File: src/rtl/synchronous_fifo_arbiter_pkg.sv
// rtl/synchronous_fifo_arbiter_pkg.sv - shared types and helpers for the FIFO push arbiter
package synchronous_fifo_arbiter_pkg;

   typedef enum logic {IDLE = 1'b0, LOCKED = 1'b1} arb_state_t;

   function automatic int idx_width(input int m);
      return (m > 1) ? $clog2(m) : 1;
   endfunction

endpackage

File: src/rtl/rr_priority_picker.sv
// rtl/rr_priority_picker.sv - round-robin first-set picker starting at rrPtr
module rr_priority_picker
   import synchronous_fifo_arbiter_pkg::*;
#(
   parameter  int M  = 4,
   localparam int IW = idx_width(M)
) (
   input  logic [M-1:0]  req,
   input  logic [IW-1:0] rrPtr,
   output logic          valid,
   output logic [IW-1:0] index
);

   logic [2*M-1:0] dbl;
   logic [M-1:0]   rot;
   int             pos;

   // Rotating the doubled vector puts rrPtr at bit 0, so the lowest set bit is the winner.
   always_comb begin
      dbl   = {req, req};
      rot   = M'(dbl >> rrPtr);
      valid = 1'b0;
      index = '0;
      pos   = 0;
      for (int k = M - 1; k >= 0; k--) begin
         if (rot[k]) begin
            valid = 1'b1;
            pos   = int'(rrPtr) + k;
            if (pos >= M) pos = pos - M;
            index = IW'(pos);
         end
      end
   end

endmodule

File: src/rtl/synchronous_fifo_push_arbiter.sv
// rtl/synchronous_fifo_push_arbiter.sv - packet-locking round-robin arbiter for a shared FIFO push port
module synchronous_fifo_push_arbiter
   import synchronous_fifo_arbiter_pkg::*;
#(
   parameter  int N  = 32,
   parameter  int M  = 4,
   parameter  int CW = 16,
   localparam int IW = idx_width(M)
) (
   input  logic          clk,
   input  logic          rstn,
   input  logic [M-1:0]  req,
   input  logic [M*N-1:0] reqData,
   input  logic [M-1:0]  reqLast,
   output logic [M-1:0]  gnt,
   output logic          push,
   output logic [N-1:0]  pushData,
   input  logic          full,
   output logic [IW-1:0] owner,
   output logic          locked,
   output logic [M*CW-1:0] wordCount,
   output logic          protocolError
);

   arb_state_t    state_q, state_d;
   logic [IW-1:0] rr_ptr_q, rr_ptr_d;
   logic [IW-1:0] owner_q, owner_d;
   logic          perr_q, perr_d;
   logic [CW-1:0] cnt_q [M];

   logic          pick_valid;
   logic [IW-1:0] pick_idx;

   function automatic logic [IW-1:0] next_idx(input logic [IW-1:0] i);
      return (int'(i) == M - 1) ? '0 : i + 1'b1;
   endfunction

   rr_priority_picker #(.M(M)) u_picker (
      .req   (req),
      .rrPtr (rr_ptr_q),
      .valid (pick_valid),
      .index (pick_idx)
   );

   always_ff @(posedge clk or negedge rstn) begin
      if (!rstn) begin
         state_q  <= IDLE;
         rr_ptr_q <= '0;
         owner_q  <= '0;
         perr_q   <= 1'b0;
         for (int i = 0; i < M; i++) cnt_q[i] <= '0;
      end else begin
         state_q  <= state_d;
         rr_ptr_q <= rr_ptr_d;
         owner_q  <= owner_d;
         perr_q   <= perr_d;
         for (int i = 0; i < M; i++) begin
            if (gnt[i]) cnt_q[i] <= cnt_q[i] + 1'b1;
         end
      end
   end

   always_comb begin
      state_d  = state_q;
      rr_ptr_d = rr_ptr_q;
      owner_d  = owner_q;
      perr_d   = perr_q;
      case (state_q)
         IDLE: begin
            if (push) begin
               if (reqLast[pick_idx]) begin
                  rr_ptr_d = next_idx(pick_idx);
               end else begin
                  state_d = LOCKED;
                  owner_d = pick_idx;
               end
            end
         end
         LOCKED: begin
            if (push && reqLast[owner_q]) begin
               state_d  = IDLE;
               rr_ptr_d = next_idx(owner_q);
            end
            if (!req[owner_q]) perr_d = 1'b1;
         end
         default: state_d = IDLE;
      endcase
   end

   // Grants are qualified by rstn so the push port is quiet for the whole reset window.
   always_comb begin
      gnt = '0;
      if (rstn) begin
         if (state_q == IDLE) begin
            if (pick_valid && !full) gnt[pick_idx] = 1'b1;
         end else begin
            gnt[owner_q] = req[owner_q] & ~full;
         end
      end
      push     = |gnt;
      pushData = '0;
      for (int i = 0; i < M; i++) begin
         if (gnt[i]) pushData = reqData[i*N +: N];
      end
   end

   always_comb begin
      wordCount = '0;
      for (int i = 0; i < M; i++) wordCount[i*CW +: CW] = cnt_q[i];
   end

   assign owner         = owner_q;
   assign locked        = (state_q == LOCKED);
   assign protocolError = perr_q;

endmodule
File: config.mk
export PLATFORM = asap7
export DESIGN_NAME = synchronous_fifo_push_arbiter
export DESIGN_NICKNAME = d
export VERILOG_FILES = /design/src/rtl/synchronous_fifo_arbiter_pkg.sv /design/src/rtl/rr_priority_picker.sv /design/src/rtl/synchronous_fifo_push_arbiter.sv
export SDC_FILE = /design/constraint.sdc
export NUM_CORES = 1
export LEC_CHECK = 0
export BUFFER_PORTS_ARGS = -buffer_cell BUFx4_ASAP7_75t_R
export CORE_ASPECT_RATIO = 1.5
export CORE_MARGIN = 1.5
export CORE_UTILIZATION = 50
export CORNER = BC
export CTS_BUF_LIST = BUFx8_ASAP7_75t_R
export DETAILED_ROUTE_END_ITERATION = 16
export PLACE_DENSITY = 0.85
export SYNTH_ARGS = -nofsm -noshare
export SYNTH_HDL_FRONTEND = slang
export SYNTH_HIERARCHICAL = 1
export SYNTH_MINIMUM_KEEP_SIZE = 0
export SYNTH_SLANG_ARGS = --single-unit
File: constraint.sdc
# times in ps, capacitances in fF
create_clock -name clk -period 746 [get_ports clk]
set_input_delay 74.6 -clock clk [delete_from_list [all_inputs] [get_ports clk]]
set_output_delay 74.6 -clock clk [all_outputs]
set_load 5 [all_outputs]
== Word level (Yosys, flattened, before mapping) ==
Cells that the tools add are included.

* Register bits after elaboration: 70
* Bits in latches: 0
* RAM bits: 0
* Memory bits (read-only): 0
* Input port bits: 139
* Output and inout bits: 105
* Word-level logic and storage cells: 89
* Memories: 0

* Add/sub/neg operators: 13
* $mul: 0
* Divide/modulo/power cells: 0
* Order comparisons: 8
* Equal/unequal tests: 5
* Shift-type cells: 1
* Muxes and demuxes: 39
* Bitwise gates (word level): 6
* Reduce and logical (&&, ||, !) cells: 9

{| class="wikitable"
|+ Operators with widths
! kind !! count
|-
| two-way mux 32 bit || 4
|-
| adder 16 x 1 -> 16 bit, second input constant || 4
|-
| two-way mux 2 bit || 13
|-
| two-way mux 1 bit || 12
|-
| two-way mux 4 bit || 3
|-
| greater-or-equal comparator 3 bit, second input constant || 3
|-
| >> shifter 8 x 2 -> 4 bit || 1
|-
| subtractor 2 x 1 -> 2 bit, second input constant || 4
|-
| adder 2 x 2 -> 3 bit, second input constant || 2
|-
| binary-select mux 1 bit (select 2 bit) || 3
|-
| < comparator 2 x 3 -> 1 bit, second input constant || 2
|-
| AND reduction 3 bit || 2
|-
| adder 2 x 1 -> 2 bit, second input constant || 2
|-
| bitwise AND 4 bit || 1
|-
| demux 1 bit (select 2 bit) || 2
|-
| equality test 2 x 1 -> 1 bit, second input constant || 2
|-
| greater-or-equal comparator 2 x 1 -> 1 bit, second input constant || 2
|-
| logical AND 1 bit || 4
|-
| != test 2 bit, second input constant || 2
|-
| NOT 1 bit || 4
|-
| case mux 2 bit (2 select lines) || 1
|-
| OR reduction 4 bit || 1
|-
| adder 2 x 1 -> 3 bit, second input constant || 1
|-
| greater-or-equal comparator 2 x 3 -> 1 bit, second input constant || 1
|-
| other kinds (5) || 5
|}

== Longest topological paths before layout ==
Gate-level depths: netlist of run 1.

* Depth after elaboration: 18
* Depth in mapped cells: 14
* Depth with buffers taken out: 12

== Cells and area by module ==
Netlist of run 1, hierarchy kept.

{| class="wikitable"
|+ By module, submodules not included
! module !! instances !! cells each !! area each (um2) !! seq. area each (um2)
|-
| synchronous_fifo_push_arbiter || 1 || 429 || 62.840 || 26.536
|-
| rr_priority_picker || 1 || 15 || 1.400 || 0.000
|}

== Worst setup path before layout of run 1 ==
OpenSTA, ideal clock, no wires.

* Path type: input to output
* Start: in req[2]
* End: out pushData[25]
* Data arrival time: 304.7 ps
* Data required time: 671.4 ps
* Setup slack: 366.7 ps
* Stages: 13
* Path buffers: 3
* Cells stage by stage: INVx1 -> OAI21x1 -> AO32x1 -> AOI21x1 -> BUFx6f -> INVx1 -> AND5x1 -> OAI21x1 -> INVx1 -> BUFx2 -> BUFx2 -> AO222x2 -> AO21x1

* Longest elaborated chain between the ends: 16
* Elaborated cells between the ends (all ways): 26
* Those cells by class: order compare: 2; shift: 1; mux: 19; bitwise: 2; reduce/logical: 2

{| class="wikitable"
|+ Ends and longest elaborated chain
! element !! line !! RTL
|-
| start, declared || synchronous_fifo_push_arbiter.sv:12 || <nowiki>input logic [M-1:0] req,</nowiki>
|-
| >> shifter 8 x 2 -> 4 bit (*) || rr_priority_picker.sv:21 || <nowiki>rot = M'(dbl >> rrPtr);</nowiki>
|-
| two-way mux 2 bit (3 in series) || rr_priority_picker.sv:26 || <nowiki>if (rot[k]) begin</nowiki>
|-
| two-way mux 2 bit (*) || rr_priority_picker.sv:26 ||
|-
| named net pick_idx[0] || synchronous_fifo_push_arbiter.sv:32 || <nowiki>logic [IW-1:0] pick_idx;</nowiki>
|-
| < comparator 2 x 3 -> 1 bit (not written as such) / greater-or-equal comparator 2 x 1 -> 1 bit (equally long branches) || synchronous_fifo_push_arbiter.sv:95 || <nowiki>if (pick_valid && !full) gnt[pick_idx] = 1'b1;</nowiki>
|-
| logical AND 1 bit (not written as such) || synchronous_fifo_push_arbiter.sv:95 ||
|-
| two-way mux 1 bit (not written as such) || synchronous_fifo_push_arbiter.sv:95 ||
|-
| demux 1 bit (select 2 bit) (*) || synchronous_fifo_push_arbiter.sv:95 ||
|-
| two-way mux 4 bit (*) || synchronous_fifo_push_arbiter.sv:95 ||
|-
| two-way mux 4 bit (*) || synchronous_fifo_push_arbiter.sv:94 || <nowiki>if (state_q == IDLE) begin</nowiki>
|-
| two-way mux 4 bit (*) || synchronous_fifo_push_arbiter.sv:93 || <nowiki>if (rstn) begin</nowiki>
|-
| named net gnt[0] || synchronous_fifo_push_arbiter.sv:15 || <nowiki>output logic [M-1:0] gnt,</nowiki>
|-
| two-way mux 32 bit (*) (4 in series) || synchronous_fifo_push_arbiter.sv:103 || <nowiki>if (gnt[i]) pushData = reqData[i*N +: N];</nowiki>
|-
| end, declared || synchronous_fifo_push_arbiter.sv:17 || <nowiki>output logic [N-1:0] pushData,</nowiki>
|}

Mark *: on every way through the listed nets, which the timed path passes. The rest lies on a longest branch. The select of a mux whose other input is x is not followed.

== Worst setup path in the final report of run 1 ==
* Start: reg rr_ptr_q[0]
* End: out pushData[10]

* Longest elaborated chain between the ends: 18
* Elaborated cells between the ends (all ways): 37
* Those cells by class: add/sub: 7; order compare: 6; shift: 1; mux: 21; reduce/logical: 2

{| class="wikitable"
|+ Ends and longest elaborated chain
! element !! line !! RTL
|-
| start, declared || synchronous_fifo_push_arbiter.sv:26 || <nowiki>logic [IW-1:0] rr_ptr_q, rr_ptr_d;</nowiki>
|-
| start signal, assigned || synchronous_fifo_push_arbiter.sv:54 || <nowiki>rr_ptr_q <= rr_ptr_d;</nowiki>
|-
| adder 2 x 2 -> 3 bit || rr_priority_picker.sv:28 || <nowiki>pos = int'(rrPtr) + k;</nowiki>
|-
| greater-or-equal comparator 3 bit / subtractor 2 x 1 -> 2 bit (equally long branches) || rr_priority_picker.sv:29 || <nowiki>if (pos >= M) pos = pos - M;</nowiki>
|-
| two-way mux 2 bit || rr_priority_picker.sv:29 ||
|-
| two-way mux 2 bit (3 in series) || rr_priority_picker.sv:26 ||
|-
| two-way mux 2 bit (*) || rr_priority_picker.sv:26 ||
|-
| named net pick_idx[1] || synchronous_fifo_push_arbiter.sv:32 ||
|-
| < comparator 2 x 3 -> 1 bit (not written as such) / greater-or-equal comparator 2 x 1 -> 1 bit (equally long branches) || synchronous_fifo_push_arbiter.sv:95 ||
|-
| logical AND 1 bit (not written as such) || synchronous_fifo_push_arbiter.sv:95 ||
|-
| two-way mux 1 bit (not written as such) || synchronous_fifo_push_arbiter.sv:95 ||
|-
| demux 1 bit (select 2 bit) (*) || synchronous_fifo_push_arbiter.sv:95 ||
|-
| two-way mux 4 bit (*) || synchronous_fifo_push_arbiter.sv:95 ||
|-
| two-way mux 4 bit (*) || synchronous_fifo_push_arbiter.sv:94 ||
|-
| two-way mux 4 bit (*) || synchronous_fifo_push_arbiter.sv:93 ||
|-
| two-way mux 32 bit (3 in series) || synchronous_fifo_push_arbiter.sv:103 ||
|-
| two-way mux 32 bit (*) || synchronous_fifo_push_arbiter.sv:103 ||
|}

Mark *: on every way through the listed nets, which the timed path passes. The rest lies on a longest branch.

==> results.txt, run 1 <==
Most area-consuming cells after synthesis: DFFASRHQNx1_ASAP7_75t_R (41%), XNOR2x2_ASAP7_75t_R (13%), AO222x2_ASAP7_75t_R (8.7%), INVx1_ASAP7_75t_R (5.7%), AO21x1_ASAP7_75t_R (5.4%)
FP Rows: 50
Highest clock rate: 2.03 GHz
Post-synth ARST share: 100%
Top fanout value on the critical path: 38
Worst-skew pair later-pin latency: 40 ps
Maximum count of clock buffers along a single path: 2
Gates resized, CTS repair: 0
Pin slew with the least headroom to its limit: 199 ps
Stages on worst setup path: 12
Initial DRC Count: 119
Type of the most critical hold path: flip-flop to flip-flop
Placed cell areas: 93.4 sq um
Syn_area_per_cell: 0.145 sq um
Weighted congestion reported at the end of routability-driven placement: 0.664
Critical Path Max Stage Delay: 79 ps
Worst Setup Path Type: flip-flop to primary output
Maximum number of pins on one net before global-route repair: 76
Placed instance count: 836
Worst-case vdd ir drop: 2.88 mV
Number of primary I/O pins: 244
Post-DRT Antenna Nets: 0
Total setup violations reported at the end of the flow: 0
Share of post-route cells with drive strength above 1: 50.7%
Ys Warns: 33
CTS tree: done
Data required time at the worst endpoint: 671 ps
Top post-synthesis cells by count: INVx1_ASAP7_75t_R (83), DFFASRHQNx1_ASAP7_75t_R (70), XNOR2x2_ASAP7_75t_R (51)
Wire length of the first global-routing pass: 2.91 mm
Dominant synthesized flop cell: DFFASRHQNx1_ASAP7_75t_R
M3 routed wirelength: 914 um
Antenna diode count: 0
Worst Setup End Kind: primary output
Pins over their slew limit: 0
Aggregate global routing overflow: 0
Post-Layout Inst Area: 95.6 sq um
Cell with the biggest individual delay on the critical path: INVx1_ASAP7_75t_R
Worst hold slack across all endpoints: 39.5 ps
CORE AREA: 125 sq um
DIE HEIGHT: 16.9 um
Summed negative setup slack over all endpoints: 0 ps
Total number of H-tree levels: 3
Residual DRC count: 0
Arr. time, crit path: 417 ps
Clock buffers created by TritonCTS: 9
M4 wire len: 379 um
Final standard cell utilization of the core: 76.7%
# Post-CTS Setup Buffers: 0
Shortest clock period the worst path allows after layout: 492 ps
Starting utilization of the core area: 51.5%
Share of the synthesized area in the top cell type: 41.3%
Area added between synthesis and finish: 48.8%
Post-route fraction of the period consumed by the critical path: 65.9%
Count of input and output buffers: 243
Length in cells of the worst reg-to-reg path: 11
Post-synthesis instance area: 64.2 sq um
Ratio of routed vias to standard cells: 6.63
Most frequent CP cell: INVx1_ASAP7_75t_R
Total number of vias: 5647
Sequential share of the synthesized area: 41.3%
Post-synth cell types: 31
Net total in the final layout: 886
CP startpoint kind: flip-flop
Unrepaired setup endpoints after global routing: false
Max Cap Viol: 0
Total routed wire length on the M2 layer: 515 um
Root buffer cell: BUFx8_ASAP7_75t_R
Floorplan die area: 207 sq um
Flip-flop and latch count after synthesis: 70
Gate count after technology mapping: 444
Outcome: finished, final reports clean
Count leader, synth: INVx1_ASAP7_75t_R
Average wire per standard cell: 2.25 um
Hold path cells: 1
Hold_buf cts: 0
Worst slew slack as a fraction of its limit: 37.8%
Count of clock tree sinks: 70
Reported leakage power: 59.5 nW
Top cell family by delay on the critical path: buffers and inverters
Die boundary width: 12.3 um
Non-Filler Instances: 852
Dpl hpwl: 1.62 mm
DR pass1 iterations: 4
List of cells traversed by the critical path: INVx1 > INVx2 > OR3x1 > OA211x2 > AOI21x1 > INVx1 > AND5x1 > OAI21x1 > INVx1 > AO222x2 > AO21x1 > BUFx4
Clock slew at reported path FFs: 11 ps
Bufs and invs on worst path: 5
Count of final hold-check violations: 0
Worst setup skew after layout: 2.60 ps
Number of global-route vias before repair: 5665
Final Routed Wirelength: 1.92 mm
Power per cell area: 7150 nW/um^2
Library cell occupying the most area in the post-synthesis netlist: DFFASRHQNx1_ASAP7_75t_R
GRT Resource Usage Total: 11.1%
-- per-layer routing --
layer / vias up / GRT usage, % / part of all wire (%)
M1: 2079 / - / -
M2: 2950 / 17.7 / 27
M3: 509 / 22.2 / 48
M4: 109 / 10.7 / 20
M5: 0 / 4.49 / 5.6
M6: 0 / 0 / 0
M7: - / 0 / 0
-- power breakdown --
group / switching, mW / total, mW / internal [mW] / leakage, nW
registers: 0.0397 / 0.193 / 0.153 / 7.93
clock network: 0.0544 / 0.118 / 0.0641 / 1.82
logic: 0.180 / 0.371 / 0.191 / 49.7
-- logic make-up after synthesis --
logic type / after synthesis / synth area share, %
xor+xnor: 55 / 13.8
flops: 70 / 41.3
simple gates: 105 / 15.5
buf+inv: 107 / 8.78
other cells: 1 / 0.0681
compound gates: 106 / 20.5
-- per-stage QoR --
step	total power [mW]	setup slack (ps)
6_report	0.683	254
5_1_grt	0.703	239
4_1_cts	0.685	260
3_5_place_dp	0.566	270
3_3_place_gp	0.562	273
2_1_floorplan	0.445	367
-- state kept, by name (all words and copies together) (netlist names) --
signal and count:
protocolError 1, rr_ptr_q 2, locked 1, owner 2, wordCount 64
-- path summary, 6_finish.rpt --
kind | from | endpoint | slack [ps]
hold reg to reg | rr_ptr_q[0] | rr_ptr_q[0] | 40
setup reg to reg | rr_ptr_q[0] | wordCount[40] | 357
max in group asynchronous | rstn | wordCount[26] | 644
hold / removal | rr_ptr_q[0] | rr_ptr_q[0] | 40
min in group asynchronous | rstn | wordCount[13] | 51
setup / recovery | rr_ptr_q[0] | pushData[10] | 254
-- cell usage in the layout, fill, tap and decap left out --
cell / synthesis / final
BUFx4_ASAP7_75t_R: 0 / 243
INVx1_ASAP7_75t_R: 83 / 83
DFFASRHQNx1_ASAP7_75t_R: 70 / 70
TIEHIx1_ASAP7_75t_R: 1 / 70
XNOR2x2_ASAP7_75t_R: 51 / 51
AO21x1_ASAP7_75t_R: 40 / 40
AO222x2_ASAP7_75t_R: 32 / 32
NOR2x1_ASAP7_75t_R: 20 / 20
OR3x1_ASAP7_75t_R: 19 / 19
OR4x1_ASAP7_75t_R: 16 / 16
OAI21x1_ASAP7_75t_R: 11 / 11
NAND2x1_ASAP7_75t_R: 10 / 10
BUFx8_ASAP7_75t_R: 0 / 10
OR5x1_ASAP7_75t_R: 9 / 9
AND2x2_ASAP7_75t_R: 9 / 9
OA211x2_ASAP7_75t_R: 7 / 7
OA21x2_ASAP7_75t_R: 7 / 7
AOI21x1_ASAP7_75t_R: 6 / 6
AND3x1_ASAP7_75t_R: 6 / 6
OR2x2_ASAP7_75t_R: 6 / 6
INVx2_ASAP7_75t_R: 2 / 5
AND5x1_ASAP7_75t_R: 5 / 5
XNOR2x1_ASAP7_75t_R: 3 / 3
AND4x1_ASAP7_75t_R: 2 / 2
OR3x4_ASAP7_75t_R: 2 / 2
INVx8_ASAP7_75t_R: 1 / 1
AO211x2_ASAP7_75t_R: 1 / 1
XOR2x2_ASAP7_75t_R: 1 / 1
OA31x2_ASAP7_75t_R: 1 / 1
OR4x2_ASAP7_75t_R: 1 / 1
INVx4_ASAP7_75t_R: 0 / 1
INVx5_ASAP7_75t_R: 0 / 1
INVx3_ASAP7_75t_R: 0 / 1
BUFx6f_ASAP7_75t_R: 3 / 1
AO32x1_ASAP7_75t_R: 1 / 1
-- area by class of cell --
class,instances,area (sq um)
multi-input cells,266,32.0
fillers,665,29.1
flip-flops and latches,70,26.5
repair buffers,244,24.9
inverters,86,3.89
tie cells,70,3.06
well taps,100,2.92
clock buffers,10,1.75
clock inverters,6,0.437
Power figures use the tool's default switching activity.
==> inputs of run 2 (changes only) <==
CORE_UTILIZATION = 49   (was 50)
PLACE_DENSITY = 0.83   (was 0.85)
clock period = 480 ps   (was 746 ps; I/O delays follow)
==> run 2 against run 1 <==
  * Clock-buffer cell count did not move
  * Sequential cell count unchanged
  * Clock power is 51% higher
  * Worst hold slack got worse by 22 ps
  * Setup slack lost 190 ps
  * Largest power group unchanged
  * Critical endpoint is now pushData[26]
  * Routed wire length up 1.5%
  * Register-to-register slack worse by 220 ps
  * First-iteration DRC count increased by 8.4%
  * Critical path depth is 1 lower
  * Utilization down 1.7 points
  * Final cell count increased by 0.70%
==> results.txt, run 2 (same netlist as run 1, synthesis figures left out) <==
Arr. time, crit path: 369 ps (-48 ps)
Residual DRC count: 0 (unchanged)
Number of global-route vias before repair: 5640 (-0.44%)
Most used cells in the layout excluding fill and tap cells: BUFx4_ASAP7_75t_R (243), INVx1_ASAP7_75t_R (85), DFFASRHQNx1_ASAP7_75t_R (70), TIEHIx1_ASAP7_75t_R (70), XNOR2x2_ASAP7_75t_R (51)
Post-DRT Antenna Nets: 0 (unchanged)
Uppermost layer routed: M5
Data required time at the worst endpoint: 432 ps (-239 ps)
Total number of vias: 5708 (+1.1%)
CP startpoint kind: flip-flop
Worst Setup End Kind: primary output
Share of post-route cells with drive strength above 1: 50.7% (about the same)
Wire length of the first global-routing pass: 2.94 mm (+1.1%)
Pins over their slew limit: 0 (unchanged)
Starting utilization of the core area: 50.2% (-1.3 points)
Critical Path Max Stage Delay: 45 ps (-34 ps)
Antenna diode count: 0 (unchanged)
Summed negative setup slack over all endpoints: 0 ps (unchanged)
Startpoint of the worst-slack reg-to-reg timing path: rr_ptr_q[0]
Shortest clock period the worst path allows after layout: 417 ps
Gates resized, CTS repair: 0 (unchanged)
Cell with the biggest individual delay on the critical path: DFFASRHQNx1_ASAP7_75t_R
Average wire per standard cell: 2.27 um (+0.80%)
Highest clock rate: 2.40 GHz
Top fanout value on the critical path: 28 (-26%)
Hold_buf cts: 0 (unchanged)
Commonest non-fill, non-tap cell in the layout: BUFx4_ASAP7_75t_R
M4 wire len: 377 um (-0.53%)
Dpl hpwl: 1.66 mm (+2.0%)
Worst setup skew after layout: 2.12 ps (-0.475 ps)
Root buffer cell: BUFx8_ASAP7_75t_R
Count of input and output buffers: 243 (unchanged)
Weighted congestion reported at the end of routability-driven placement: 0.679 (+2.2%)
Clock buffers created by TritonCTS: 9 (unchanged)
Placed instance count: 842 (+0.72%)
List of cells traversed by the critical path: INVx1 > INVx2 > OR3x1 > OA211x2 > AOI21x1 > AND5x1 > OAI21x1 > INVx1 > BUFx3 > AO21x1 > BUFx4
FP Rows: 51 (+2.0%)
Count of clock tree sinks: 70 (unchanged)
Floorplan die area: 210 sq um (+1.6%)
Most frequent CP cell: INVx1_ASAP7_75t_R
Clock slew at reported path FFs: 11 ps (about the same)
DIE HEIGHT: 17.0 um (+0.84%)
Max Cap Viol: 0 (unchanged)
Maximum count of clock buffers along a single path: 2 (unchanged)
Aggregate global routing overflow: 0 (unchanged)
Worst-case vdd ir drop: 4.57 mV (+59%)
Post-route fraction of the period consumed by the critical path: 86.9%
CTS tree: done
Worst setup path end: pushData[26]
Crit Reg-Reg Endpoint: locked
Number of primary I/O pins: 244 (unchanged)
Type of the most critical hold path: input pin to asynchronous set/reset pin
Number of flip-flops under the largest register name: 64 (unchanged)
# Post-CTS Setup Buffers: 0 (unchanged)
Count of final hold-check violations: 0 (unchanged)
Unrepaired setup endpoints after global routing: false
Tot Pwr: 1.05 mW (+54%)
GRT Resource Usage Total: 11.2% (+0.059 points)
Worst slew slack as a fraction of its limit: 69.3% (+32 points)
Pin slew with the least headroom to its limit: 98.1 ps (-101 ps)
Bufs and invs on worst path: 5 (unchanged)
Ratio of routed vias to standard cells: 6.65 (+0.37%)
Worst Setup Path Type: flip-flop to primary output
Outcome: finished, final reports clean
DR pass1 iterations: 4 (unchanged)
Total setup violations reported at the end of the flow: 0 (unchanged)
Reported leakage power: 59.6 nW (+0.27%)
Die boundary width: 12.3 um (+0.77%)
Total number of H-tree levels: 3 (unchanged)
Non-Filler Instances: 858 (+0.70%)
CORE AREA: 128 sq um (+2.6%)
Area added between synthesis and finish: 49.2%
Length in cells of the worst reg-to-reg path: 13 (+2)
Initial DRC Count: 129 (+8.4%)
Final Routed Wirelength: 1.95 mm (+1.5%)
Total routed wire length on the M2 layer: 523 um (+1.6%)
Top cell family by delay on the critical path: buffers and inverters
Stages on worst setup path: 11 (-1)
Net total in the final layout: 890 (+0.45%)
Reg-to-reg slack, setup: 142 ps (-215 ps)
Maximum number of pins on one net before global-route repair: 46 (-39%)
Worst-skew pair later-pin latency: 40 ps (about the same)
M3 routed wirelength: 953 um (+4.3%)
Critical path startpoint: rr_ptr_q[0]
Power per cell area: 11000 nW/um^2 (+54%)
==> run 2: cell types whose count changed in the layout (fill, tap and decap cells not counted) <==
cell and change:
BUFx6f_ASAP7_75t_R -1, INVx3_ASAP7_75t_R -1, BUFx3_ASAP7_75t_R +5, INVx5_ASAP7_75t_R -1
INVx1_ASAP7_75t_R +2
==> run 2: routing by layer <==
layer / track usage (%) / up-vias
M5: 3.59 / 0
M2: 17.7 / 2996
M6: 0 / 0
M4: 10.4 / 96
M7: 0 / -
M1: - / 2087
M3: 23.4 / 529
==> run 2: final cells by class <==
class / instances / area, sq um
timing repair buffer: 248 / 25.2
tie: 70 / 3.06
clock buffer: 10 / 1.75
fill: 668 / 32.1
inverter: 86 / 3.89
clock inverter: 6 / 0.350
sequential: 70 / 26.5
tap: 102 / 2.97
multi-input combinational: 266 / 32.0
==> run 2: worst min path at each step <==
stage | endpoint | start | slack, ps
floorplan | locked | rstn | 31
global placement | rr_ptr_q[0] | rr_ptr_q[0] | 40
detailed placement | rr_ptr_q[0] | rr_ptr_q[0] | 40
CTS | wordCount[41] | rstn | 20
global route | rr_ptr_q[1] | rstn | 16
finish | rr_ptr_q[1] | rstn | 17
==> run 2: where the power goes <==
group	leakage, nW	switching [mW]	internal [mW]
combinational	50.0	0.279	0.295
sequential	7.93	0.0616	0.238
clock	1.72	0.0805	0.0979
==> run 2: worst reg2reg max path, stage by stage (launching register included) <==
cell and delay, ps:
DFFASRHQNx1_ASAP7_75t_R 45, INVx1_ASAP7_75t_R 16, INVx2_ASAP7_75t_R 10, OR3x1_ASAP7_75t_R 20, OA211x2_ASAP7_75t_R 28, AOI21x1_ASAP7_75t_R 21
INVx1_ASAP7_75t_R 12, AND5x1_ASAP7_75t_R 21, OAI21x1_ASAP7_75t_R 18, INVx1_ASAP7_75t_R 9, BUFx3_ASAP7_75t_R 33, OR4x1_ASAP7_75t_R 52
NAND2x1_ASAP7_75t_R 22, OA21x2_ASAP7_75t_R 18
==> run 2: metrics by stage <==
stage               hold slack, ps  cell area, sq um  util (%)  worst slack (ps)
finish                        17.3              95.8      74.9              63.0
global route                  16.0              95.8      74.9              51.8
CTS                           19.8              95.8      74.9              66.8
detailed placement            39.9              93.7      73.3               107
global placement              39.5              93.7      73.3               111
floorplan                     31.1              67.3         -               134
